<file path="src/rtl/mux153_scan_sequencer.sv">
// ============================================================================
// Module   : mux153_scan_sequencer
// Brief    : Scan controller for a 74x153 dual 4-to-1 mux. It steps the
//            select lines {b,a} through 0..3 and samples y1/y2 after a
//            settle delay. Each scan is published as two 4-bit words.
// Revision : 1.0 - initial release
// ============================================================================
`default_nettype none

module mux153_scan_sequencer #(
    parameter int SETTLE_CYCLES = 1
) (
    input  logic       clk,
    input  logic       rst,
    input  logic       start,
    input  logic       abort,
    input  logic       cont,
    output logic       a,
    output logic       b,
    output logic       enable1,
    output logic       enable2,
    input  logic       y1,
    input  logic       y2,
    output logic [3:0] word1,
    output logic [3:0] word2,
    output logic       busy,
    output logic       done
);

    localparam logic [3:0] c_SETTLE = 4'(SETTLE_CYCLES);
    localparam bit         c_SKIP   = (SETTLE_CYCLES == 0);

    typedef enum logic [1:0] {
        S_IDLE   = 2'd0,
        S_SETTLE = 2'd1,
        S_SAMPLE = 2'd2,
        S_DONE   = 2'd3
    } state_t;

    state_t     r_state;
    logic [1:0] r_sel;
    logic [3:0] r_cnt;
    logic [3:0] r_sh1;
    logic [3:0] r_sh2;
    logic [3:0] r_word1;
    logic [3:0] r_word2;
    logic       r_a;
    logic       r_b;
    logic       r_en_n;
    logic       r_busy;
    logic       r_done;

    // With zero settle time every select step is a single SAMPLE cycle.
    state_t w_step_state;
    assign w_step_state = c_SKIP ? S_SAMPLE : S_SETTLE;

    // Scan state machine; all outputs are registered alongside the state.
    always_ff @(posedge clk or posedge rst) begin
        if (rst) begin
            r_state <= S_IDLE;
            r_sel   <= 2'd0;
            r_cnt   <= 4'd0;
            r_sh1   <= 4'd0;
            r_sh2   <= 4'd0;
            r_word1 <= 4'd0;
            r_word2 <= 4'd0;
            r_a     <= 1'b0;
            r_b     <= 1'b0;
            r_en_n  <= 1'b1;
            r_busy  <= 1'b0;
            r_done  <= 1'b0;
        end else begin
            case (r_state)
                S_IDLE: begin
                    if (start && !abort) begin
                        r_state <= w_step_state;
                        r_sel   <= 2'd0;
                        r_cnt   <= c_SETTLE;
                        r_sh1   <= 4'd0;
                        r_sh2   <= 4'd0;
                        r_a     <= 1'b0;
                        r_b     <= 1'b0;
                        r_en_n  <= 1'b0;
                        r_busy  <= 1'b1;
                    end
                end

                S_SETTLE: begin
                    if (abort) begin
                        r_state <= S_IDLE;
                        r_a     <= 1'b0;
                        r_b     <= 1'b0;
                        r_en_n  <= 1'b1;
                        r_busy  <= 1'b0;
                    end else if (r_cnt <= 4'd1) begin
                        // Counter reaches zero on this edge.
                        r_state <= S_SAMPLE;
                        r_cnt   <= 4'd0;
                    end else begin
                        r_cnt <= r_cnt - 4'd1;
                    end
                end

                S_SAMPLE: begin
                    if (abort) begin
                        r_state <= S_IDLE;
                        r_a     <= 1'b0;
                        r_b     <= 1'b0;
                        r_en_n  <= 1'b1;
                        r_busy  <= 1'b0;
                    end else begin
                        r_sh1[r_sel] <= y1;
                        r_sh2[r_sel] <= y2;
                        if (r_sel != 2'd3) begin
                            r_sel      <= r_sel + 2'd1;
                            r_cnt      <= c_SETTLE;
                            r_state    <= w_step_state;
                            {r_b, r_a} <= r_sel + 2'd1;
                        end else begin
                            // Last sample goes straight into the published word
                            // so the words load on the edge entering DONE.
                            r_state <= S_DONE;
                            r_word1 <= {y1, r_sh1[2:0]};
                            r_word2 <= {y2, r_sh2[2:0]};
                            r_a     <= 1'b0;
                            r_b     <= 1'b0;
                            r_en_n  <= 1'b1;
                            r_busy  <= 1'b0;
                            r_done  <= 1'b1;
                        end
                    end
                end

                S_DONE: begin
                    r_done <= 1'b0;
                    if (cont && !abort) begin
                        r_state <= w_step_state;
                        r_sel   <= 2'd0;
                        r_cnt   <= c_SETTLE;
                        r_sh1   <= 4'd0;
                        r_sh2   <= 4'd0;
                        r_a     <= 1'b0;
                        r_b     <= 1'b0;
                        r_en_n  <= 1'b0;
                        r_busy  <= 1'b1;
                    end else begin
                        r_state <= S_IDLE;
                    end
                end

                default: begin
                    r_state <= S_IDLE;
                end
            endcase
        end
    end

    assign a       = r_a;
    assign b       = r_b;
    assign enable1 = r_en_n;
    assign enable2 = r_en_n;
    assign word1   = r_word1;
    assign word2   = r_word2;
    assign busy    = r_busy;
    assign done    = r_done;

endmodule

`default_nettype wire

</file>
<file path="config.mk">
export PLATFORM = asap7
export DESIGN_NAME = mux153_scan_sequencer
export DESIGN_NICKNAME = d
export VERILOG_FILES = /design/src/rtl/mux153_scan_sequencer.sv
export SDC_FILE = /design/constraint.sdc
export NUM_CORES = 1
export LEC_CHECK = 0
export BUFFER_PORTS_ARGS = -buffer_cell BUFx2_ASAP7_75t_R
export CAP_MARGIN = 5
export CORE_AREA = 1.2 1.2 9.3 8.7
export CORNER = TC
export CTS_CLUSTER_SIZE = 14
export DETAILED_ROUTE_END_ITERATION = 8
export DIE_AREA = 0 0 10.5 9.9
export PLACE_DENSITY = 0.6
export SYNTH_ARGS = -nofsm -noshare
export SYNTH_HDL_FRONTEND = slang
export SYNTH_SLANG_ARGS = --single-unit
</file>
<file path="constraint.sdc">
# times in ps, capacitances in fF
create_clock -name clk -period 390 [get_ports clk]
set_input_delay 0 -clock clk [delete_from_list [all_inputs] [get_ports clk]]
set_output_delay 0 -clock clk [all_outputs]
set_load 0.5 [all_outputs]
</file>
== Word-level counts from Yosys, hierarchy flattened ==
Cells that the tools add are included.
Storage, ports and cells
  register bits after elaboration: 29
  input port bits: 7
  output and inout bits: 14
  logic and storage cells: 96
Cells by class
  bitwise gates (word level): 2
  $add $sub $neg: 2
  reduce and logical (&&, ||, !) cells: 15
  eq/ne operators: 13
  multiplexer cells: 49
  $lt $le $gt $ge: 3
Operators by type and width (number)
  4-bit two-way mux: 10
  4-bit case mux with 3 select lines: 2
  2-bit two-way mux: 9
  1-bit two-way mux: 17
  2-bit inequality test, second input constant: 8
  1-bit case mux with 4 select lines: 4
  4-bit case mux with 4 select lines: 1
  5-bit AND reduction: 2
  3-bit AND reduction: 3
  4-bit bitwise mux: 2
  2-bit case mux with 4 select lines: 1
  4-bit AND reduction: 2
  3-bit inequality test, second input constant: 2
  2-bit case mux with 3 select lines: 1
  2-bit equality test, second input constant: 2
  4-bit by 1-bit <= comparator with 1-bit output, second input constant: 1
  4-bit by 1-bit subtractor with 4-bit output, second input constant: 1
  1-bit logical AND: 3
  2-bit by 3-bit less-than comparator with 1-bit output, second input constant: 1
  3-bit nonzero test: 1
  2-bit by 1-bit adder with 2-bit output, second input constant: 1
  1-bit demux with 2-bit select: 1
  2-bit by 1-bit equality test with 1-bit output, second input constant: 1
  2-bit by 1-bit >= comparator with 1-bit output, second input constant: 1
  other kinds (6): 7

== Logic depth before layout (Yosys ltp) ==
Gate-level depths: netlist (run 1).
  depth after elaboration: 7
  gate-level depth with buffers: 6
  depth with buffers taken out: 5

== Worst setup path after synthesis (run 1) ==
OpenSTA, ideal clock, no wires.
  kind: register -> register
  start point: register r_state[1]
  end point: register r_sh1[0]
  data required time: 381.6 ps
  arrival time: 230.9 ps
  cell stages (with the launch flop): 6
  buffers on the path: 0
  slack: 150.8 ps
  period minus slack after synthesis: 239.2 ps
  library setup time: 8.4 ps
  path through: DFFASRHQNx1 > INVx2 > OA211x2 > OR4x1 > AO21x1 > AO21x2
On the way
  longest elaborated chain between the ends: 3
  elaborated cells between the ends (all ways): 9
  classes of those cells: 5 x eq/ne; 1 x mux; 3 x reduce/logical
RTL lines
  from (decl): line 40  | state_t r_state;
  from (signal assigned): line 76  | r_state <= w_step_state;
  from (signal assigned): line 117  | r_state <= w_step_state;
  from (signal assigned): line 137  | r_state <= w_step_state;
  2-bit equality test / 2-bit logical NOT (equally long branches): line 73  | case (r_state)
  2-bit inequality test (no line) / 3-bit nonzero test (equally long branches)
  4-bit AND reduction (no line)
  to (signal, indexed assignment): line 112  | r_sh1[r_sel] <= y1;
  to (decl): line 43  | logic [3:0] r_sh1;
Parallel ways exist; a longest one is shown, timed or not.
A chain may end at the register's enable or synchronous reset.

== Final worst setup path (run 1) ==
  start point: register r_state[0]
  end point: register r_b (netlist: b)
On the way
  longest elaborated chain between the ends: 3
  elaborated cells between the ends (all ways): 9
  classes of those cells: 6 x eq/ne; 1 x mux; 2 x reduce/logical
RTL lines
  2-bit by 1-bit equality test with 1-bit output, or another cell as far along: line 73
  2-bit inequality test (no line)
  3-bit AND reduction (no line)
  to (signal assigned): line 118  | {r_b, r_a} <= r_sel + 2'd1;
  to (decl): line 48  | logic r_b;
Parallel ways exist; a longest one is shown, timed or not.

==> results.txt, run 1 <==
drt wl/cell -> 1.41 µm
Residual DRC -> 0
M4 usage -> 2.13%
power share of the sequential group -> 48.9%
clock power share -> 22.6%
RD Place Congestion -> 0.501
status -> complete, but fails checks
xor and xnor fraction of the mapped netlist area -> 0%
Fillers -> 312
row count -> 27
R2R depth -> 5
later-pin clock latency in the skew report -> 52 ps
violated checks -> negative hold slack
routed wire length -> 352 µm
starting density of the core -> 34.4%
Tmin final -> 302 ps
M3 wire length -> 153 µm
Switching Fraction -> 37.0%
area of the mapped netlist -> 20.2 µm²
post-cts sizing count -> 0
GR Overflow Total -> 0
main combinational cell family by area after synthesis -> compound AO/OA/AOI/OAI gates
routed length on M2 -> 159 µm
combinational share of power -> 28.6%
largest net degree at the start of global routing -> 28
adder-cell share of the synthesized area -> 0%
slowest library cell on the worst path -> DFFASRHQNx1
total negative slack -> 0 ps
post-synthesis sequential area ratio -> 50.8%
Total Power -> 0.155 mW
Reg area -> 10.2 µm²
CP bufs+invs -> 1
H-tree Lvls -> 1
CP Data Arrival Time -> 343 ps
chip width -> 10.5 µm
M2 Use GR -> 10.8%
Final period util -> 77.4%
Top Ports -> 21
total CTS buffers -> 3
FF+latch count, synth -> 27
crit-path max cell delay -> 96 ps
static leakage -> 15.9 nW
Final Skew -> 5.85 ps
I/O Buffers -> 20
Starting DRT DRC Count -> 29
Core Region -> 58.7 µm²
peak supply drop -> 0.00204 V
Slew Limit Fails -> 0
type of the worst min-delay path -> in2async
max_cap viols -> 0
Slew HR -> 27.3%
M3 Use GR -> 7.82%
delay-heaviest family, CP -> simple AND/OR/NAND/NOR gates
CP cell instances -> INVx1 > AND2x2 > OR4x1 > AOI211x1 > AO21x1
Distinct cells, synth -> 29
layer carrying the most global-route usage -> M2
pwr dens -> 6320 nW/µm²
Int Pwr -> 0.0976 mW
crit end category -> flip-flop
Mean Syn Cell Area -> 0.140 µm²
ANT nets after route -> 0
WL M4 -> 28 µm
origin of the critical flop-to-flop path -> r_state[0]$_DFFE_PP0P_
total iterations of the first detailed-routing run -> 3
Root Buffer -> BUFx2
Crit Path Class -> reg2reg
Vias/cell -> 5.61
crit path launch type -> flip-flop
critical path required time -> 431 ps
Post-DP HPWL -> 261 µm
Simple-Gate Fraction of Synth Area -> 17.3%
Clk pin slew, worst setup/hold paths -> 49 ps
Vias -> 1402
commonest non-fill, non-tap cells in the layout -> INVx1, BUFx2, DFFASRHQNx1, TIEHIx1
antenna cells -> 0
# setup viols final -> 0
overall routing resource usage -> 4.44%
critical path fanouts, max -> 12
cells after synthesis -> 144
synth warn -> 1
Longest Clk Path Bufs -> 2
first-pass GRT wire length -> 601 µm
Hold Slack -> -2.04 ps
Clock Sinks -> 27
Hold Violations, Final -> 4
vias in the first global route -> 1302
net switching power -> 0.0574 mW
Area Growth Syn to Fin -> 21.8%
share of layout cells above drive strength 1 -> 29.6%
CTS tree -> built
multi-input logic area -> 7.79 µm²
post-synthesis compound-gate area fraction -> 21.3%
die height -> 9.90 µm
Reg2Reg Capture Point -> b$_DFFE_PP0P_
Least-Margin Pin Slew -> 233 ps
FF-to-FF setup slack -> 88 ps
RSZ-0062 raised after global routing -> no
Die Area -> 104 µm²
Peak Freq -> 3310 MHz
Nets -> 204
==> through the flow <==
step | area (µm²) | util, % | setup WS (ps) | instances | hold WS [ps]
after detailed placement | 23.6 | 40.3 | 93.7 | 238 | 33.2
after global placement | 23.6 | 40.3 | 98.4 | 238 | 33.3
final | 24.5 | 41.8 | 88.3 | 250 | -2.04
after global routing | 24.5 | 41.8 | 76.0 | 250 | 2.43
after floorplan | 21.3 | - | 151 | 170 | 10.1
after CTS | 24.5 | 41.8 | 90.3 | 250 | 1.59
==> synth_stat cells <==
| library cell | n | share of area [%] |
|---|---|---|
| TIEHIx1 | 1 | 0.22 |
| OA21x2 | 12 | 6.1 |
| OR2x2 | 2 | 0.87 |
| AND5x1 | 1 | 0.58 |
| NOR2x1 | 3 | 1.3 |
| OR4x1 | 3 | 1.5 |
| AO21x2 | 2 | 1.0 |
| AND3x1 | 4 | 1.7 |
| BUFx3 | 1 | 0.43 |
| OR3x1 | 12 | 5.2 |
| AND4x1 | 2 | 1.0 |
| OA22x2 | 1 | 0.72 |
| INVx1 | 31 | 6.7 |
| AO21x1 | 11 | 4.8 |
| AND2x2 | 5 | 2.2 |
| AOI22x1 | 1 | 0.72 |
| AOI21x1 | 1 | 0.58 |
| BUFx6f | 3 | 2.2 |
| BUFx2 | 2 | 0.72 |
| OA211x2 | 2 | 1.2 |
| NOR2x2 | 1 | 0.72 |
| OAI21x1 | 2 | 1.2 |
| AO22x1 | 1 | 0.65 |
| AO32x1 | 5 | 2.9 |
| INVx2 | 1 | 0.29 |
| NAND2x1 | 5 | 2.2 |
| DFFASRHQNx1 | 27 | 51 |
| AO221x1 | 1 | 0.72 |
| AOI211x1 | 1 | 0.87 |
==> sequential cells by signal, indices dropped and copies added (netlist names) <==
register,count
a,1
b,1
busy,1
done,1
enable1,1
r_cnt,4
r_sel,2
r_sh1,3
r_sh2,3
r_state,2
word1,4
word2,4
==> power by group through the flow <==
stage | logic (mW) | registers (mW) | clock network [mW]
after floorplan | 0.0424 | 0.0726 | 0
after global placement | 0.0432 | 0.0778 | 0
after detailed placement | 0.0432 | 0.0780 | 0
after CTS | 0.0447 | 0.0758 | 0.0359
after global routing | 0.0476 | 0.0764 | 0.0387
final | 0.0443 | 0.0758 | 0.0350
==> worst max path at each step <==
stage                                       from                    to  slack [ps]  cells after the start
after floorplan           r_state[1]$_DFFE_PP0P_  r_sh1[0]$_DFFE_PP0P_         151                      5
after global placement    r_state[0]$_DFFE_PP0P_  r_sel[1]$_DFFE_PP0P_          98                      5
after global routing      r_state[0]$_DFFE_PP0P_         b$_DFFE_PP0P_          76                      5
after detailed placement  r_state[0]$_DFFE_PP0P_         b$_DFFE_PP0P_          94                      5
final                     r_state[0]$_DFFE_PP0P_         b$_DFFE_PP0P_          88                      5
after CTS                 r_state[0]$_DFFE_PP0P_         b$_DFFE_PP0P_          90                      5
==> cells by family (layout without fill, tap and decap cells) <==
group,count (synthesis),in the layout
AOI/OAI and AO/OA,40,40
other,1,27
buffers and inverters,38,64
and+or+nand+nor,38,38
DFF,27,27
==> area by class of cell <==
| cell class | instances | area share, % |
|---|---|---|
| inverter | 32 | 5.76 |
| timing repair buffer | 28 | 8.32 |
| clock buffer | 3 | 0.891 |
| sequential | 27 | 41.7 |
| tie | 27 | 4.81 |
| clock inverter | 1 | 0.357 |
| tap | 54 | 6.42 |
| multi-input combinational | 78 | 31.7 |
==> worst register-to-register path, stage delays in order, from the launching register on <==
cell         delay, ps
DFFASRHQNx1         96
INVx1               56
AND2x2              45
OR4x1               52
AOI211x1            22
AO21x1              21
==> what timing repair did <==
item                      4_1_cts  5_1_grt
hold buffers                    8        0
hold endpoints to repair       13        0
setup buffers                   0        0
==> per-layer routing <==
metal	part of all wire, %	up-vias
M1	-	556
M2	45	780
M3	43	57
M4	8.0	9
M5	2.8	0
M6	0	0
M7	0	-
(Power assumes the default switching activity.)
==> run 2, diff against run 1 <==
==> constraint.sdc (replaced) <==
# times in ps, capacitances in fF
create_clock -name clk -period 290 [get_ports clk]
set_input_delay 0 -clock clk [delete_from_list [all_inputs] [get_ports clk]]
set_output_delay 0 -clock clk [all_outputs]
set_load 0.5 [all_outputs]
==> results.txt, run 2 (synthesized netlist as in run 1, its figures left out) <==
pwr dens -> 8410 nW/µm² (was 6320 nW/µm²)
Post-DP HPWL -> 268 µm (was 261 µm)
Longest Clk Path Bufs -> 2 (unchanged)
Placed Cells -> 242 (was 238)
non-filler cells, final -> 262 (was 250)
critical path required time -> 330 ps (was 431 ps)
Final Util -> 43.4% (was 41.8%)
crit end category -> flip-flop (unchanged)
first-pass GRT wire length -> 601 µm (unchanged)
routed length on M2 -> 153 µm (was 159 µm)
vias in the first global route -> 1374 (was 1302)
M3 wire length -> 161 µm (was 153 µm)
I/O Buffers -> 20 (unchanged)
die height -> 9.90 µm (unchanged)
largest net degree at the start of global routing -> 18 (was 28)
Root Buffer -> BUFx2 (unchanged)
critical path fanouts, max -> 9 (was 12)
Slew Limit Fails -> 0 (unchanged)
RD Place Congestion -> 0.497 (was 0.501)
multi-input logic area -> 7.79 µm² (unchanged)
Reg area -> 10.2 µm² (unchanged)
commonest non-fill, non-tap cells in the layout -> BUFx2, INVx1, DFFASRHQNx1, TIEHIx1 (was INVx1, BUFx2, DFFASRHQNx1, TIEHIx1)
RSZ-0062 raised after global routing -> no (unchanged)
Nets -> 216 (was 204)
CP Data Arrival Time -> 309 ps (was 343 ps)
Final period util -> 92.9% (was 77.4%)
Slew HR -> 76.4% (was 27.3%)
Fillers -> 306 (was 312)
GR Overflow Total -> 0 (unchanged)
crit path launch type -> flip-flop (unchanged)
antenna cells -> 0 (unchanged)
Residual DRC -> 0 (unchanged)
WL M4 -> 36 µm (was 28 µm)
commonest non-fill, non-tap cell in the layout -> BUFx2
Final Skew -> 5.22 ps (was 5.85 ps)
peak supply drop -> 0.00208 V (was 0.00204 V)
drt wl/cell -> 1.39 µm (was 1.41 µm)
CTS tree -> built (unchanged)
starting density of the core -> 34.4% (unchanged)
# setup viols final -> 0 (unchanged)
Area Growth Syn to Fin -> 26.4% (was 21.8%)
static leakage -> 17.2 nW (was 15.9 nW)
Die Area -> 104 µm² (unchanged)
Clk pin slew, worst setup/hold paths -> 48 ps (was 49 ps)
Vias -> 1488 (was 1402)
ANT nets after route -> 0 (unchanged)
total iterations of the first detailed-routing run -> 2 (was 3)
type of the worst min-delay path -> in2reg (was in2async)
Clock Sinks -> 27 (unchanged)
Vias/cell -> 5.68 (was 5.61)
Tmin final -> 269 ps (was 302 ps)
total negative slack -> 0 ps (unchanged)
chip width -> 10.5 µm (unchanged)
later-pin clock latency in the skew report -> 53 ps (was 52 ps)
share of layout cells above drive strength 1 -> 33.7% (was 29.6%)
routed wire length -> 365 µm (was 352 µm)
status -> finished, final reports clean (was complete, but fails checks)
Least-Margin Pin Slew -> 75.6 ps (was 233 ps)
H-tree Lvls -> 1 (unchanged)
Core Region -> 58.7 µm² (unchanged)
Hold Slack -> 1.71 ps (was -2.04 ps)
max_cap viols -> 0 (unchanged)
row count -> 27 (unchanged)
Top Ports -> 21 (unchanged)
overall routing resource usage -> 4.48% (was 4.44%)
Starting DRT DRC Count -> 37 (was 29)
Crit Path Class -> reg2reg (unchanged)
total CTS buffers -> 3 (unchanged)
Hold Violations, Final -> 0 (was 4)
Peak Freq -> 3710 MHz (was 3310 MHz)
run 2: changes by cell type in the layout (fill, tap and decap cells not counted):
cell   change
BUFx2      +8
BUFx3      +4
run 2: critical path, stage by stage (launching register included):
cell         delay, ps
DFFASRHQNx1         96
INVx1               29
AND2x2              35
OR4x1               52
AOI211x1            23
AO21x1              20
run 2: per-layer routing:
layer / part of all wire, % / global-route usage (%) / up-vias
M7: 0 / 0 / -
M6: 0 / 0 / 0
M5: 3.6 / 1.65 / 0
M4: 9.9 / 1.59 / 12
M3: 44 / 8.20 / 87
M2: 42 / 10.5 / 809
M1: - / - / 580
run 2: metrics by stage:
step	total power, mW	setup slack (ps)	instance area, µm²
after global routing	0.223	7.82	25.5
after floorplan	0.155	50.8	21.3
after global placement	0.167	30.5	24.0
after CTS	0.216	21.6	25.5
after detailed placement	0.167	28.4	24.0
final	0.214	20.6	25.5
run 2: power by group:
part           leakage, nW  switching [mW]  internal [mW]
Combinational         12.7          0.0347         0.0335
Sequential            4.21         0.00881         0.0893
Clock                0.307          0.0354         0.0126
run 2: worst paths after layout:
| check | from | end | slack (ps) | cells after the start |
|---|---|---|---|---|
| worst min register to register | busy$_DFFE_PP0P_ | busy$_DFFE_PP0P_ | 55 | 1 |
| worst min-delay path | cont | busy$_DFFE_PP0P_ | 2 | 5 |
| worst max register to register | r_state[0]$_DFFE_PP0P_ | r_sel[1]$_DFFE_PP0P_ | 21 | 5 |
| min in group asynchronous | rst | enable1$_DFFE_PP1P_ | 13 | 6 |
| max in group asynchronous | rst | b$_DFFE_PP0P_ | 219 | 7 |
| worst max-delay path | r_state[0]$_DFFE_PP0P_ | r_sel[1]$_DFFE_PP0P_ | 21 | 5 |
run 2: layout make-up:
| class | count | area share [%] |
|---|---|---|
| Clock buffer | 3 | 0.859 |
| Clock inverter | 1 | 0.343 |
| Inverter | 32 | 5.55 |
| Multi-Input combinational cell | 78 | 30.6 |
| Sequential cell | 27 | 40.2 |
| Tap cell | 54 | 6.18 |
| Tie cell | 27 | 4.64 |
| Timing Repair Buffer | 40 | 11.7 |
run 2: repair_timing:
item	4_1_cts	5_1_grt
setup buffers	0	0
resized for setup	0	0
endpoints found under the hold margin	23	0
hold buffers	16	0
==> run 3, diff against run 2 <==
--- a/config.mk
+++ b/config.mk
@@ -7,11 +7,11 @@
 export LEC_CHECK = 0
 export BUFFER_PORTS_ARGS = -buffer_cell BUFx2_ASAP7_75t_R
 export CAP_MARGIN = 5
-export CORE_AREA = 1.2 1.2 9.3 8.7
+export CORE_AREA = 1.2 1.2 12.1 6.9
 export CORNER = TC
 export CTS_CLUSTER_SIZE = 14
 export DETAILED_ROUTE_END_ITERATION = 8
-export DIE_AREA = 0 0 10.5 9.9
+export DIE_AREA = 0 0 13.3 8.1
 export PLACE_DENSITY = 0.6
 export SYNTH_ARGS = -nofsm -noshare
 export SYNTH_HDL_FRONTEND = slang
==> results.txt, run 3 (synthesized netlist as in run 1, its figures left out) <==
total negative slack -> 0 ps (unchanged)
type of the worst min-delay path -> in2reg (unchanged)
Final WS setup -> 24.4 ps (was 20.6 ps)
starting density of the core -> 34.4% (about the same)
die height -> 8.10 µm (was 9.90 µm)
post-cts sizing count -> 0 (unchanged)
H-tree Lvls -> 1 (unchanged)
# setup viols final -> 0 (unchanged)
commonest non-fill, non-tap cells in the layout -> BUFx2, INVx1, DFFASRHQNx1, TIEHIx1 (unchanged)
Post-DP HPWL -> 285 µm (was 268 µm)
Residual DRC -> 0 (unchanged)
Hold Violations, Final -> 0 (unchanged)
GR Overflow Total -> 0 (unchanged)
critical path required time -> 343 ps (was 330 ps)
CP Data Arrival Time -> 318 ps (was 309 ps)
routed wire length -> 388 µm (was 365 µm)
drt wl/cell -> 1.59 µm (was 1.39 µm)
RSZ-0062 raised after global routing -> no (unchanged)
static leakage -> 17.2 nW (about the same)
later-pin clock latency in the skew report -> 55 ps (was 53 ps)
Core Region -> 58.6 µm² (was 58.7 µm²)
Vias -> 1471 (was 1488)
Nets -> 212 (was 216)
Peak Freq -> 3770 MHz (was 3710 MHz)
Top Ports -> 21 (unchanged)
share of layout cells above drive strength 1 -> 32.4% (was 33.7%)
DR top layer -> M5 (unchanged)
Hold Slack -> 4.05 ps (was 1.71 ps)
total CTS buffers -> 3 (unchanged)
Starting DRT DRC Count -> 56 (was 37)
Area Growth Syn to Fin -> 23.9% (was 26.4%)
peak supply drop -> 0.00368 V (was 0.00208 V)
Clk pin slew, worst setup/hold paths -> 28 ps (was 48 ps)
Slew Limit Fails -> 0 (unchanged)
hold-fix buffers at CTS -> 12 (was 16)
Die Area -> 108 µm² (was 104 µm²)
M3 wire length -> 182 µm (was 161 µm)
Final Skew -> 2.48 ps (was 5.22 ps)
crit path launch type -> flip-flop (unchanged)
Longest Clk Path Bufs -> 2 (unchanged)
largest net degree at the start of global routing -> 20 (was 18)
pwr dens -> 9240 nW/µm² (was 8410 nW/µm²)
Final period util -> 91.6% (was 92.9%)
RD Place Congestion -> 0.534 (was 0.497)
overall routing resource usage -> 4.50% (was 4.48%)
WL M4 -> 22 µm (was 36 µm)
critical path fanouts, max -> 9 (unchanged)
CTS tree -> built (unchanged)
Clock Sinks -> 27 (unchanged)
row count -> 20 (was 27)
max_cap viols -> 0 (unchanged)
chip width -> 13.3 µm (was 10.5 µm)
vias in the first global route -> 1373 (was 1374)
commonest non-fill, non-tap cell in the layout -> BUFx2 (unchanged)
first-pass GRT wire length -> 642 µm (was 601 µm)
crit end category -> flip-flop (unchanged)
total iterations of the first detailed-routing run -> 4 (was 2)
total setup buffers inserted after CTS -> 0 (unchanged)
Tmin final -> 266 ps (was 269 ps)
DP Worst Slack -> 29.3 ps (was 28.4 ps)
Least-Margin Pin Slew -> 81.7 ps (was 75.6 ps)
Crit Path Class -> reg2reg (unchanged)
routed length on M2 -> 167 µm (was 153 µm)
Root Buffer -> BUFx4 (was BUFx2)
status -> finished, final reports clean (unchanged)
Slew HR -> 74.5% (was 76.4%)
I/O Buffers -> 20 (unchanged)
Vias/cell -> 6.03 (was 5.68)
ANT nets after route -> 0 (unchanged)
antenna cells -> 0 (unchanged)
==> run 3: metrics by stage <==
| step | cells | area, µm² | total power [mW] | utilization (%) |
|---|---|---|---|---|
| after CTS | 244 | 25.0 | 0.232 | 42.6 |
| after global routing | 244 | 25.0 | 0.240 | 42.6 |
| final | 244 | 25.0 | 0.231 | 42.6 |
| after floorplan | 170 | 21.3 | 0.155 | - |
| after global placement | 228 | 23.6 | 0.164 | 40.2 |
| after detailed placement | 228 | 23.6 | 0.164 | 40.2 |
==> run 3: final timing paths <==
check | startpoint | slack [ps] | to | cells past startpoint
min in group asynchronous | rst | 17 | enable1$_DFFE_PP1P_ | 6
hold reg to reg | busy$_DFFE_PP0P_ | 56 | busy$_DFFE_PP0P_ | 1
setup / recovery | r_state[0]$_DFFE_PP0P_ | 24 | r_sh1[0]$_DFFE_PP0P_ | 5
hold / removal | y2 | 4 | word2[3]$_DFFE_PP0P_ | 4
setup reg to reg | r_state[0]$_DFFE_PP0P_ | 24 | r_sh1[0]$_DFFE_PP0P_ | 5
max in group asynchronous | rst | 212 | r_sel[0]$_DFFE_PP0P_ | 7
==> run 3: report_power, final <==
group	switching (mW)	total, mW	leakage, nW	internal (mW)
clock network	0.0333	0.0667	0.665	0.0333
logic	0.0317	0.0628	12.3	0.0310
registers	0.0117	0.101	4.21	0.0898
==> run 3: final cells by class <==
cell class,count,area [µm²]
Multi-Input combinational cell,78,7.79
Sequential cell,27,10.2
Inverter,32,1.41
Tie cell,27,1.18
Clock buffer,4,0.510
Fill cell,317,33.6
Timing Repair Buffer,36,2.68
Tap cell,40,1.17
==> run 3: layer usage <==
metal	vias up	global-route usage (%)
M7	-	0
M3	57	8.55
M2	822	10.6
M6	0	0
M4	20	1.49
M5	0	1.38
M1	572	-
==> run 3: worst max-delay path: stages, from the launching register on <==
cell         delay, ps
DFFASRHQNx1         90
INVx1               30
AND2x2              35
OR4x1               52
AO21x1              30
AO21x2              25
